===== config.mk =====
export PLATFORM = ihp-sg13g2
export DESIGN_NAME = if_fetch_unit_n
export DESIGN_NICKNAME = d
export VERILOG_FILES = /design/src/rtl/if_fetch_unit_n.sv
export SDC_FILE = /design/constraint.sdc
export NUM_CORES = 1
export LEC_CHECK = 0
export BUFFER_PORTS_ARGS = -buffer_cell sg13g2_buf_4
export CELL_PAD_IN_SITES_DETAIL_PLACEMENT = 0
export CELL_PAD_IN_SITES_GLOBAL_PLACEMENT = 1
export CORE_ASPECT_RATIO = 0.7
export CORE_MARGIN = 30
export CORE_UTILIZATION = 30
export CTS_CLUSTER_SIZE = 8
export DETAILED_ROUTE_END_ITERATION = 12
export PLACE_DENSITY = 0.54
export SETUP_SLACK_MARGIN = 0.15
export SLEW_MARGIN = 20
export SYNTH_ARGS = -nofsm -noshare
export SYNTH_HDL_FRONTEND = slang
export SYNTH_SLANG_ARGS = --single-unit

===== constraint.sdc =====
create_clock -name CLK -period 4.2 [get_ports CLK]
set_clock_uncertainty 0.1 [all_clocks]
set_input_delay 0.63 -clock CLK [delete_from_list [all_inputs] [get_ports CLK]]
set_output_delay 0.63 -clock CLK [all_outputs]
set_load 0.005 [all_outputs]

===== src/rtl/if_fetch_unit_n.sv =====
// if_fetch_unit_n: N-lane AHB-Lite instruction fetch, redirect resolution (ME > EX > ID) and bundle buffer.
// Latency: redirect (or reset release) in cycle t -> address phase t+1, data t+2, dec_valid t+3.
// Backpressure: dec_ready low fills the DEPTH-entry buffer; issue stops once buffered + in-flight bundles reach DEPTH.

module if_fetch_unit_n #(
  parameter int          NLANES   = 2,
  parameter int          DEPTH    = 4,
  parameter logic [31:0] RESET_PC = 32'h0000_0000
) (
  input  logic                   CLK,
  input  logic                   RST_N,
  input  logic                   s_me_pcsrc,
  input  logic                   s_ex_pcsrc,
  input  logic                   s_id_pcsrc,
  input  logic [31:0]            s_me_bradd,
  input  logic [31:0]            s_ex_bradd,
  input  logic [31:0]            s_id_bradd,
  input  logic                   dec_ready,
  output logic                   dec_valid,
  output logic [31:0]            dec_pc,
  output logic [32*NLANES-1:0]   dec_instr,
  output logic [NLANES-1:0]      dec_mask,
  output logic                   dec_fault,
  output logic [32*NLANES-1:0]   ahb_HADDR,
  output logic [2*NLANES-1:0]    ahb_HTRANS,
  output logic [2:0]             ahb_HSIZE,
  output logic [2:0]             ahb_HBURST,
  output logic [3:0]             ahb_HPROT,
  output logic                   ahb_HWRITE,
  output logic                   ahb_HMASTLOCK,
  input  logic [32*NLANES-1:0]   ahb_HRDATA,
  input  logic                   ahb_HREADY,
  input  logic                   ahb_HRESP
);

  localparam int          PW    = (DEPTH > 1) ? $clog2(DEPTH) : 1;
  localparam int          CW    = $clog2(DEPTH + 1);
  localparam logic [31:0] BMASK = 32'(NLANES * 4 - 1);
  localparam logic [31:0] BSTEP = 32'(NLANES * 4);
  localparam logic [1:0]  HT_IDLE   = 2'h0;
  localparam logic [1:0]  HT_NONSEQ = 2'h2;

  typedef enum logic {
    ST_RUN  = 1'b0,
    ST_HALT = 1'b1
  } state_t;

  // Architectural state
  state_t                state_q, state_d;
  logic [31:0]           pc_q, pc_d;
  logic                  started_q, started_d;
  logic [CW-1:0]         count_q, count_d;
  logic [PW-1:0]         wr_ptr_q, wr_ptr_d;
  logic [PW-1:0]         rd_ptr_q, rd_ptr_d;

  // Open AHB data phase
  logic                  dp_vld_q, dp_vld_d;
  logic [31:0]           dp_base_q, dp_base_d;
  logic [NLANES-1:0]     dp_mask_q, dp_mask_d;
  logic                  dp_kill_q, dp_kill_d;

  // Bundle buffer storage
  logic [31:0]           mem_base_q  [DEPTH];
  logic [31:0]           mem_base_d  [DEPTH];
  logic [32*NLANES-1:0]  mem_instr_q [DEPTH];
  logic [32*NLANES-1:0]  mem_instr_d [DEPTH];
  logic [NLANES-1:0]     mem_mask_q  [DEPTH];
  logic [NLANES-1:0]     mem_mask_d  [DEPTH];
  logic                  mem_fault_q [DEPTH];
  logic                  mem_fault_d [DEPTH];

  // Combinational control
  logic                  redir;
  logic [31:0]           redir_tgt;
  logic [31:0]           base;
  logic [31:0]           off;
  logic [NLANES-1:0]     lane_mask;
  logic                  push;
  logic                  pop;
  logic                  buf_vld;
  logic [31:0]           occ;
  logic                  issue;
  logic                  accept;
  logic                  addr_en;

  function automatic logic [PW-1:0] ptr_inc(input logic [PW-1:0] p);
    return (p == PW'(DEPTH - 1)) ? '0 : p + PW'(1);
  endfunction

  // Redirect resolution: ME beats EX beats ID
  always_comb begin
    redir     = s_me_pcsrc | s_ex_pcsrc | s_id_pcsrc;
    redir_tgt = s_id_bradd;
    if (s_me_pcsrc) begin
      redir_tgt = s_me_bradd;
    end else if (s_ex_pcsrc) begin
      redir_tgt = s_ex_bradd;
    end
  end

  // Bundle geometry: aligned base and lanes at or above the PC's lane offset
  always_comb begin
    base      = pc_q & ~BMASK;
    off       = (pc_q - base) >> 2;
    lane_mask = '0;
    for (int i = 0; i < NLANES; i++) begin
      lane_mask[i] = (32'(i) >= off);
    end
  end

  // Issue/push/pop decisions; occupancy counts buffered, in-flight and about-to-land bundles
  always_comb begin
    buf_vld = (count_q != '0);
    pop     = buf_vld & dec_ready;
    push    = dp_vld_q & ahb_HREADY & ~dp_kill_q & ~redir;
    occ     = 32'(count_q) + 32'(dp_vld_q) + 32'(push);
    addr_en = RST_N & started_q;
    issue   = addr_en & (state_q == ST_RUN) & ~redir & (occ < 32'(DEPTH));
    accept  = issue & ahb_HREADY;
  end

  // FSM next state: a pushed fault halts fetch until the next redirect
  always_comb begin
    state_d = state_q;
    if (redir) begin
      state_d = ST_RUN;
    end else if (push && ahb_HRESP) begin
      state_d = ST_HALT;
    end
  end

  // PC and data-phase tracking
  always_comb begin
    pc_d      = pc_q;
    started_d = 1'b1;
    dp_vld_d  = dp_vld_q;
    dp_base_d = dp_base_q;
    dp_mask_d = dp_mask_q;
    dp_kill_d = dp_kill_q;
    if (dp_vld_q && ahb_HREADY) begin
      dp_vld_d = 1'b0;
    end
    if (accept) begin
      pc_d      = base + BSTEP;
      dp_vld_d  = 1'b1;
      dp_base_d = base;
      dp_mask_d = lane_mask;
      dp_kill_d = 1'b0;
    end
    if (redir) begin
      pc_d      = redir_tgt;
      dp_kill_d = 1'b1;
    end
  end

  // Bundle buffer pointers, count and storage; a redirect flush overrides push/pop
  always_comb begin
    wr_ptr_d    = wr_ptr_q;
    rd_ptr_d    = rd_ptr_q;
    count_d     = count_q;
    mem_base_d  = mem_base_q;
    mem_instr_d = mem_instr_q;
    mem_mask_d  = mem_mask_q;
    mem_fault_d = mem_fault_q;
    if (push) begin
      mem_base_d[wr_ptr_q]  = dp_base_q;
      mem_instr_d[wr_ptr_q] = ahb_HRDATA;
      mem_mask_d[wr_ptr_q]  = dp_mask_q;
      mem_fault_d[wr_ptr_q] = ahb_HRESP;
      wr_ptr_d              = ptr_inc(wr_ptr_q);
    end
    if (pop) begin
      rd_ptr_d = ptr_inc(rd_ptr_q);
    end
    case ({push, pop})
      2'b10:   count_d = count_q + CW'(1);
      2'b01:   count_d = count_q - CW'(1);
      default: count_d = count_q;
    endcase
    if (redir) begin
      wr_ptr_d = '0;
      rd_ptr_d = '0;
      count_d  = '0;
    end
  end

  // Control state register with synchronous active-low reset
  always_ff @(posedge CLK) begin
    if (!RST_N) begin
      state_q   <= ST_RUN;
      pc_q      <= RESET_PC;
      started_q <= 1'b0;
      count_q   <= '0;
      wr_ptr_q  <= '0;
      rd_ptr_q  <= '0;
      dp_vld_q  <= 1'b0;
      dp_base_q <= '0;
      dp_mask_q <= '0;
      dp_kill_q <= 1'b0;
    end else begin
      state_q   <= state_d;
      pc_q      <= pc_d;
      started_q <= started_d;
      count_q   <= count_d;
      wr_ptr_q  <= wr_ptr_d;
      rd_ptr_q  <= rd_ptr_d;
      dp_vld_q  <= dp_vld_d;
      dp_base_q <= dp_base_d;
      dp_mask_q <= dp_mask_d;
      dp_kill_q <= dp_kill_d;
    end
  end

  // Buffer storage needs no reset: entries are only visible while counted
  always_ff @(posedge CLK) begin
    mem_base_q  <= mem_base_d;
    mem_instr_q <= mem_instr_d;
    mem_mask_q  <= mem_mask_d;
    mem_fault_q <= mem_fault_d;
  end

  // AHB address phase: every lane carries its address, only valid lanes request
  always_comb begin
    ahb_HADDR     = '0;
    ahb_HTRANS    = '0;
    ahb_HSIZE     = 3'h2;
    ahb_HBURST    = 3'h0;
    ahb_HPROT     = 4'h3;
    ahb_HWRITE    = 1'b0;
    ahb_HMASTLOCK = 1'b0;
    for (int i = 0; i < NLANES; i++) begin
      ahb_HADDR[32*i +: 32] = addr_en ? (base + 32'(4 * i)) : 32'h0;
      ahb_HTRANS[2*i +: 2]  = (issue && lane_mask[i]) ? HT_NONSEQ : HT_IDLE;
    end
  end

  // Decode head: fields forced to zero whenever no bundle is presented
  always_comb begin
    dec_valid = RST_N & buf_vld;
    dec_pc    = '0;
    dec_instr = '0;
    dec_mask  = '0;
    dec_fault = 1'b0;
    if (dec_valid) begin
      dec_pc    = mem_base_q[rd_ptr_q];
      dec_instr = mem_instr_q[rd_ptr_q];
      dec_mask  = mem_mask_q[rd_ptr_q];
      dec_fault = mem_fault_q[rd_ptr_q];
    end
  end

endmodule

==> summary.md, run 1 <==
| Metric | Value |
|---|---|
| Number of sinks handled by clock tree synthesis | 456 |
| Type of the tightest min-delay check | flop to flop |
| Unrepaired setup endpoints after global routing | no |
| Critical path class | primary input to primary output |
| Maximum number of pins on one net before global-route repair | 17 |
| Count of pins over their slew limit | 0 |
| Final estimated routing congestion in global placement | 0.517 |
| Switching power | 1.56 mW |
| Sequential cell area fraction in the yosys report | 54.7% |
| Estimated wirelength of the detail-placed design | 71700 µm |
| Highest clock rate | 358 MHz |
| Routed WL | 91100 µm |
| Num tapcells | 0 |
| Switching part of the total | 15.0% |
| Vias in the first global route | 16200 |
| Wire per inst | 36.0 µm |
| Die ar. | 185000 µm² |
| Effective utilization at floorplan | 30.3% |
| Slew at the pin with the worst max-slew slack | 0.848 ns |
| TritonCTS clock tree | done |
| Number of antenna violations at the first check in global routing | 0 |
| Share of total power in the clock network | 40.2% |
| Top fanout value on the critical path | 8 |
| P_int | 8.85 mW |
| Remaining global-route overflow | 0 |
| Violated checks | fanout limit |
| Input/output buffers | 319 |
| Io pins | 348 |
| # DRC | 0 |
| Number of hold violations in the final report | 0 |
| Total via count after detailed routing | 14100 |
| Global-route wire length before repair | 132000 µm |
| Post-Syn Area | 40800 µm² |
| Worst Setup End Kind | primary output |
| DP Cell Count | 2449 |
| Maximum capacitance violations | 0 |
| Core area | 135000 µm² |
| Final critical path time including I/O delays and setup | 2.79 ns |
| Worst IR drop on VDD | 2.97 mV |
| H-tree Lvls | 4 |
| Count of endpoints failing setup in the final report | 0 |
| CTS hold repair buffers | 0 |
| Initial DRC Count | 467 |
| Synth Warn # | 1 |
| Core Rows | 81 |
| Clock-pin slew on the worst setup and hold paths | 0.02 ns |
| Leading area contributor after synthesis | dfrbpq_1 |
| Antenna viol nets, final | 0 |
| Number of antenna diodes | 0 |
| Fraction of layout instances using a drive strength above 1 | 16.8% |
| Data required time at the worst endpoint | 3.47 ns |
| Buffers inserted during post-CTS setup optimization | 0 |
| Slew margin rel. | 66.2% |
| Cell types with the largest area share after synthesis | dfrbpq_1 (55%), mux2_1 (17%), mux4_1 (9.0%) |
| Worst-Skew Late Latency | 0.32 ns |
| Final period util | 66.4% |
| Post-Route Setup TNS | 0 ns |
| Max-fanout violation count | 1 |
| All-Layer GR Usage | 6.30% |
| Launching element type of the critical path | primary input |
| Leakage power summed over all cells | 5560 nW |
| Cell Pwr Density | 204 nW/µm² |
| Post-layout total power | 10.4 mW |
| Post-layout instance count excluding filler cells | 2530 |
| Total CTS buffers | 74 |
| Die X-Extent | 501 µm |
| Relative contribution of combinational cells to total power | 2.7% |
| Power share of the sequential group | 57.1% |
| Clock tree root buffer cell | buf_16 |
| Reg-to-reg setup timing slack | 1.93 ns |
| Status | finished, violations left |
| Vias per inst | 5.59 |
| Register bit total from synthesis | 456 |
| Mean post-synth cell area | 23.6 µm² |
| Fill cell instance count of the final layout | 8227 |
| Data arrival time of the worst path | 2.06 ns |
| Die height | 369 µm |
| Number of distinct library cells after synthesis | 40 |
| Drt first pass iters | 6 |
| Post-synthesis to final-layout area growth | 25.0% |
| Number of resized instances in the post-cts repair step | 0 |
| Number of nets in the finished design | 2693 |
| Post-Synthesis Cells | 1729 |
| Clock tree buffer depth | 3 |
| Share of the synthesized area in the top cell type | 54.7% |
==> cells in the final DEF, fill, tap and decap left out, types with 5 or more instances in the layout <==
cell / count
nor3_1: 16
a21oi_1: 57
nand3_1: 18
nand2b_1: 15
xnor2_1: 10
and2_1: 34
inv_1: 8
mux2_1: 386
a22oi_1: 31
and4_1: 5
nand4_1: 12
o21ai_1: 54
tielo: 19
buf_16: 81
nand2_1: 99
nor2b_1: 107
mux4_1: 96
a221oi_1: 7
tiehi: 459
nor2_1: 40
buf_1: 156
buf_4: 322
buf_2: 9
dfrbpq_1: 456
==> cell families (layout without fill, tap and decap cells) <==
kind of cell,count (synthesis),after routing,share of synthesized area [%]
other,2,478,0.0355
muxes,483,483,26.2
buffers and inverters,252,577,7.01
and+or+nand+nor,371,371,8.02
AOI/OAI and AO/OA,153,153,3.66
DFF,456,456,54.7
xor gates and xnor gates,12,12,0.426
==> cells in the mapped netlist, drive strengths merged <==
master,number
dfrbpq,456
mux2,387
nand4,12
nor2b,107
a21oi,57
inv,9
and3,3
buf,243
tiehi,1
xnor2,10
o21ai,54
mux4,96
a22oi,31
or4,3
and4,5
nand3,18
nor2,41
or2,1
or3,2
nor3,18
a21o,4
and2,34
a221oi,7
nand2b,16
nor4,7
xor2,2
nand2,102
tielo,1
nand3b,2
==> worst max-delay path, stage by stage <==
cell	delay [ns]
buf_4	0.10
nand2b_1	0.40
buf_1	0.35
buf_1	0.21
buf_1	0.17
nor2b_1	0.09
buf_4	0.11
==> cell type report <==
| type | instances | area (µm²) | area share (%) |
|---|---|---|---|
| tie | 478 | 3470 | 6.80 |
| multi-input combinational | 1019 | 15600 | 30.6 |
| timing repair buffer | 487 | 5890 | 11.5 |
| inverter | 9 | 50.8 | 0.0995 |
| sequential | 456 | 22300 | 43.8 |
| clock buffer | 81 | 3670 | 7.20 |
==> stage by stage <==
stage          cell area, µm²  util [%]  setup WS, ns  hold slack [ns]
5_1_grt                 51100      37.8          1.10            0.219
4_1_cts                 51100      37.8          1.25            0.217
3_3_place_gp            47400      35.1         0.984            0.208
3_5_place_dp            47400      35.1          1.02            0.210
6_report                51100      37.8          1.41            0.213
2_1_floorplan           44300         -          2.08            0.182
==> layer usage <==
| layer | share of wire, % | vias up | wire (µm) | global-route usage (%) |
|---|---|---|---|---|
| Metal1 | - | 7642 | - | - |
| Metal2 | 50 | 6456 | 45500 | 13.8 |
| Metal3 | 49 | 43 | 45000 | 11.5 |
| Metal4 | 0.57 | 0 | 516 | 0.0647 |
| Metal5 | 0 | - | 0 | 0 |
==> registers in the layout (all words and copies together) (netlist names) <==
name	count
mem_instr_q	256
mem_base_q	116
pc_q	30
dp_base_q	29
mem_mask_q	8
mem_fault_q	4
count_q	3
dp_mask_q	2
rd_ptr_q	2
wr_ptr_q	2
dp_kill_q	1
dp_vld_q	1
started_q	1
state_q	1
==> power by group through the flow <==
stage          logic, mW  registers (mW)  clock network (mW)
2_1_floorplan      0.171            5.97                   0
3_3_place_gp       0.279            5.99                   0
3_5_place_dp       0.281            5.99                   0
4_1_cts            0.282            5.95                4.26
5_1_grt            0.320            5.95                4.42
6_report           0.285            5.95                4.18
==> final timing paths <==
path,start,end,cells after the start
max,RST_N,dec_pc[14],7
min,mem_instr_q[100],mem_instr_q[100],1
max reg2reg,dp_kill_q,mem_base_q[7],8
min reg2reg,mem_instr_q[100],mem_instr_q[100],1
(Power assumes the default switching activity.)
==> inputs of run 2 (changes only) <==
--- a/config.mk
+++ b/config.mk
@@ -5,6 +5,7 @@
 export SDC_FILE = /design/constraint.sdc
 export NUM_CORES = 1
 export LEC_CHECK = 0
+export ABC_AREA = 1
 export BUFFER_PORTS_ARGS = -buffer_cell sg13g2_buf_4
 export CELL_PAD_IN_SITES_DETAIL_PLACEMENT = 0
 export CELL_PAD_IN_SITES_GLOBAL_PLACEMENT = 1
@@ -13,7 +14,7 @@
 export CORE_UTILIZATION = 30
 export CTS_CLUSTER_SIZE = 8
 export DETAILED_ROUTE_END_ITERATION = 12
-export PLACE_DENSITY = 0.54
+export PLACE_DENSITY = 0.57
 export SETUP_SLACK_MARGIN = 0.15
 export SLEW_MARGIN = 20
 export SYNTH_ARGS = -nofsm -noshare
==> constraint.sdc (replaced) <==
create_clock -name CLK -period 2.8 [get_ports CLK]
set_clock_uncertainty 0.1 [all_clocks]
set_input_delay 0.42 -clock CLK [delete_from_list [all_inputs] [get_ports CLK]]
set_output_delay 0.42 -clock CLK [all_outputs]
set_load 0.005 [all_outputs]
==> run 2 against run 1 <==
Net effect: the flow still finishes with violations (fanout limit); global-route usage up 0.56 points; cell count up 44%; die area is 0.21% higher; total power is 50% higher; synthesized area increased by 0.25%; sequential power up 50%; non-clock buffer count increased by 148; core utilization is 1.5 points higher; combinational power is 66% higher; critical endpoint is now dec_instr[40].
==> summary.md, run 2 <==
| Metric | Value |
|---|---|
| Routed WL | 100000 µm (+9.9%) |
| Worst IR drop on VDD | 5.20 mV (+75%) |
| Type of the tightest min-delay check | flop to flop |
| Final estimated routing congestion in global placement | 0.497 (-3.9%) |
| Final core utilization | 39.3% (+1.5 points) |
| Design area | 53100 µm² (+4.0%) |
| Final period util | 82.2% |
| Worst flop-to-flop path startpoint | pc_q[3] |
| Initial DRC Count | 618 (+32%) |
| All-Layer GR Usage | 6.86% (+0.56 points) |
| Io pins | 348 (unchanged) |
| Worst R2R Path Depth | 11 (+3) |
| Number of resized instances in the post-cts repair step | 0 (unchanged) |
| Most frequent cells after synthesis | o21ai_1 (550), dfrbpq_1 (456), nand2_1 (450), a21oi_1 (279), inv_1 (248) |
| Unrepaired setup endpoints after global routing | no |
| Critical path class | flop to primary output |
| Number of nets in the finished design | 3809 (+41%) |
| Slew at the pin with the worst max-slew slack | 0.331 ns (-0.516 ns) |
| Global-route wire length before repair | 149000 µm (+13%) |
| Kind of cell adding the most delay to the critical path | buffers and inverters |
| Antenna viol nets, final | 0 (unchanged) |
| Core Rows | 81 (unchanged) |
| Slowest CP cell | dfrbpq_1 |
| Remaining global-route overflow | 0 (unchanged) |
| Core area | 135000 µm² (+0.11%) |
| Most used cell, CP | buf_1 |
| Worst Slack Setup Final | 0.499 ns (-0.911 ns) |
| Beginning of the worst hold path | mem_instr_q[206] |
| Post-Syn Area | 40900 µm² (+0.25%) |
| Switching part of the total | 15.2% (+0.21 points) |
| Clock tree root buffer cell | buf_16 |
| Total CTS buffers | 74 (unchanged) |
| Post-placement worst setup slack | 0.386 ns (-0.636 ns) |
| Highest clock rate | 435 MHz |
| Post-Route Setup TNS | 0 ns (unchanged) |
| Number of antenna diodes | 0 (unchanged) |
| P_int | 13.3 mW (+50%) |
| Effective utilization at floorplan | 30.3% (+0.042 points) |
| Number of distinct library cells after synthesis | 29 (-28%) |
| Violated checks | fanout limit |
| Sequential cell area fraction in the yosys report | 54.6% (-0.14 points) |
| Cell breakdown of the critical path | buf_1, buf_1, buf_1, buf_2, nand2b_1, nand3_1, a21oi_1, buf_4 |
| Data arrival time of the worst path | 1.78 ns (-0.28 ns) |
| Max-fanout violation count | 1 (unchanged) |
| Post-Synthesis Cells | 2712 (+57%) |
| Reg-to-reg setup timing slack | 0.58 ns (-1.35 ns) |
| Wire per inst | 27.5 µm (-24%) |
| Cell types with the largest area share after synthesis | dfrbpq_1 (55%), o21ai_1 (12%), nand2_1 (8.0%) |
| Relative contribution of combinational cells to total power | 3.0% (+0.3 points) |
| Clock-pin slew on the worst setup and hold paths | 0.02 ns (about the same) |
| Count of pins over their slew limit | 0 (unchanged) |
| Share of total power in the clock network | 40.1% (about the same) |
| Vias in the first global route | 20700 (+28%) |
| H-tree Lvls | 4 (unchanged) |
| Num tapcells | 0 (unchanged) |
| Combined buffer and inverter count along the critical path | 5 (unchanged) |
| Commonest cells after routing, fill and taps aside | o21ai_1 (550), tiehi (459), dfrbpq_1 (456), nand2_1 (450), buf_4 (324) |
| Final critical path time including I/O delays and setup | 2.30 ns |
| Total via count after detailed routing | 19300 (+37%) |
| Clock tree buffer depth | 3 (unchanged) |
| Vias per inst | 5.30 (-5.1%) |
| Status | finished, violations left |
| Count of endpoints failing setup in the final report | 0 (unchanged) |
| CTS hold repair buffers | 0 (unchanged) |
| Worst hold path stage count | 2 (+1) |
| Estimated wirelength of the detail-placed design | 80600 µm (+12%) |
| DP Cell Count | 3565 (+46%) |
| Cell Pwr Density | 295 nW/µm² (+45%) |
| Power share of the sequential group | 56.9% (-0.2 points) |
| Post-layout instance count excluding filler cells | 3646 (+44%) |
| Top fanout value on the critical path | 8 (unchanged) |
| Share of the synthesized area in the top cell type | 54.6% (-0.14 points) |
| Hold Path Sink | mem_instr_q[206] |
| Register bit total from synthesis | 456 (unchanged) |
| Leading cell type in the layout, fill and taps excluded | o21ai_1 |
| Leading area contributor after synthesis | dfrbpq_1 |
| Flip-flop count of the largest register after layout | 256 (unchanged) |
| Launching element type of the critical path | flop |
| Biggest regs | mem_instr_q: 256 flops, mem_base_q: 116 flops, pc_q: 30 flops |
| Synth Flop Type | dfrbpq_1 |
| Input/output buffers | 319 (unchanged) |
| Synth Warn # | 1 (unchanged) |
| Die height | 369 µm (+0.10%) |
| Number of antenna violations at the first check in global routing | 0 (unchanged) |
| Data required time at the worst endpoint | 2.28 ns (-1.19 ns) |
| Standard cell area after detailed placement | 49400 µm² (+4.3%) |
| Drt first pass iters | 4 (-2) |
| Post-synthesis to final-layout area growth | 29.6% |
| Mean post-synth cell area | 15.1 µm² (-36%) |
| Most frequently used cell type in the post-synthesis netlist | o21ai_1 |
| TritonCTS clock tree | done |
| # DRC | 0 (unchanged) |
| Worst Setup End Kind | primary output |
| Maximum number of pins on one net before global-route repair | 17 (unchanged) |
| Number of sinks handled by clock tree synthesis | 456 (unchanged) |
| Die X-Extent | 502 µm (+0.11%) |
| Fraction of layout instances using a drive strength above 1 | 12.5% (-4.3 points) |
| Slew margin rel. | 86.8% (+21 points) |
| Maximum capacitance violations | 0 (unchanged) |
| Destination of the worst register-to-register timing path | pc_q[27] |
| Number of hold violations in the final report | 0 (unchanged) |
| Worst-Skew Late Latency | 0.32 ns (about the same) |
| Buffers inserted during post-CTS setup optimization | 0 (unchanged) |
| Switching power | 2.38 mW (+53%) |
| Biggest register | mem_instr_q |
| Die ar. | 185000 µm² (+0.21%) |
| Critical Path Max Stage Delay | 0.23 ns (-0.17 ns) |
| Leakage power summed over all cells | 5390 nW (-3.0%) |
run 2: changes by cell type after synthesis, sizes merged, moves of 107 or more:
cell,change
a21oi,+224
inv,+252
mux2,-375
nand2,+354
nand2b,+182
nor2b,-107
o21ai,+496
run 2: cell families (layout without fill, tap and decap cells):
| kind of cell | after synthesis | in the layout | synth area share [%] |
|---|---|---|---|
| multiplexers | 12 | 12 | 0.532 |
| flip-flops | 456 | 456 | 54.6 |
| XOR/XNOR | 2 | 2 | 0.0709 |
| AO/OA/AOI/OAI | 865 | 865 | 19.5 |
| other | 2 | 478 | 0.0354 |
| AND/OR/NAND/NOR | 856 | 856 | 16.8 |
| buffers and inverters | 519 | 977 | 8.47 |
run 2: stage by stage:
stage,hold slack [ns],power (mW)
6_report,0.182,15.7
5_1_grt,0.147,16.1
4_1_cts,0.142,15.8
3_5_place_dp,0.179,9.45
3_3_place_gp,0.175,9.45
2_1_floorplan,0.166,9.22
run 2: metal layers:
layer   up-vias  track usage (%)  wire (µm)
Metal1    10600                -          -
Metal2     8608             15.5      52300
Metal3      115             12.2      47000
Metal4        2          0.00223        833
Metal5        -                0          2
run 2: cell type report:
class | count | area (µm²)
Fill cell | 8603 | 82000
Multi-Input combinational cell | 1735 | 15100
Clock buffer | 81 | 3670
Sequential cell | 456 | 22300
Tie cell | 478 | 3470
Timing Repair Buffer | 635 | 7020
Inverter | 261 | 1450
run 2: worst max-delay path by stage:
stage | startpoint | endpoint | slack [ns] | cells after the start
2_1_floorplan | s_ex_pcsrc | dp_base_q[12] | 1.05 | 13
3_3_place_gp | RST_N | dec_pc[11] | 0.37 | 7
3_5_place_dp | RST_N | dec_instr[43] | 0.39 | 7
4_1_cts | rd_ptr_q[0] | dec_pc[29] | 0.25 | 8
5_1_grt | rd_ptr_q[0] | dec_instr[42] | 0.18 | 8
6_report | rd_ptr_q[0] | dec_instr[40] | 0.50 | 8
run 2: power groups by stage:
stage | Sequential [mW] | Clock [mW] | Combinational [mW]
5_1_grt | 8.91 | 6.65 | 0.535
3_3_place_gp | 8.98 | 0 | 0.467
4_1_cts | 8.91 | 6.41 | 0.472
2_1_floorplan | 8.97 | 0 | 0.252
6_report | 8.91 | 6.29 | 0.474
3_5_place_dp | 8.98 | 0 | 0.470
run 2: worst reg2reg max path, delay by kind of cell (launching register included):
family / cells / stage delay [ns]
compound gates: 2 / 0.18
flops: 1 / 0.25
simple gates: 9 / 1.57
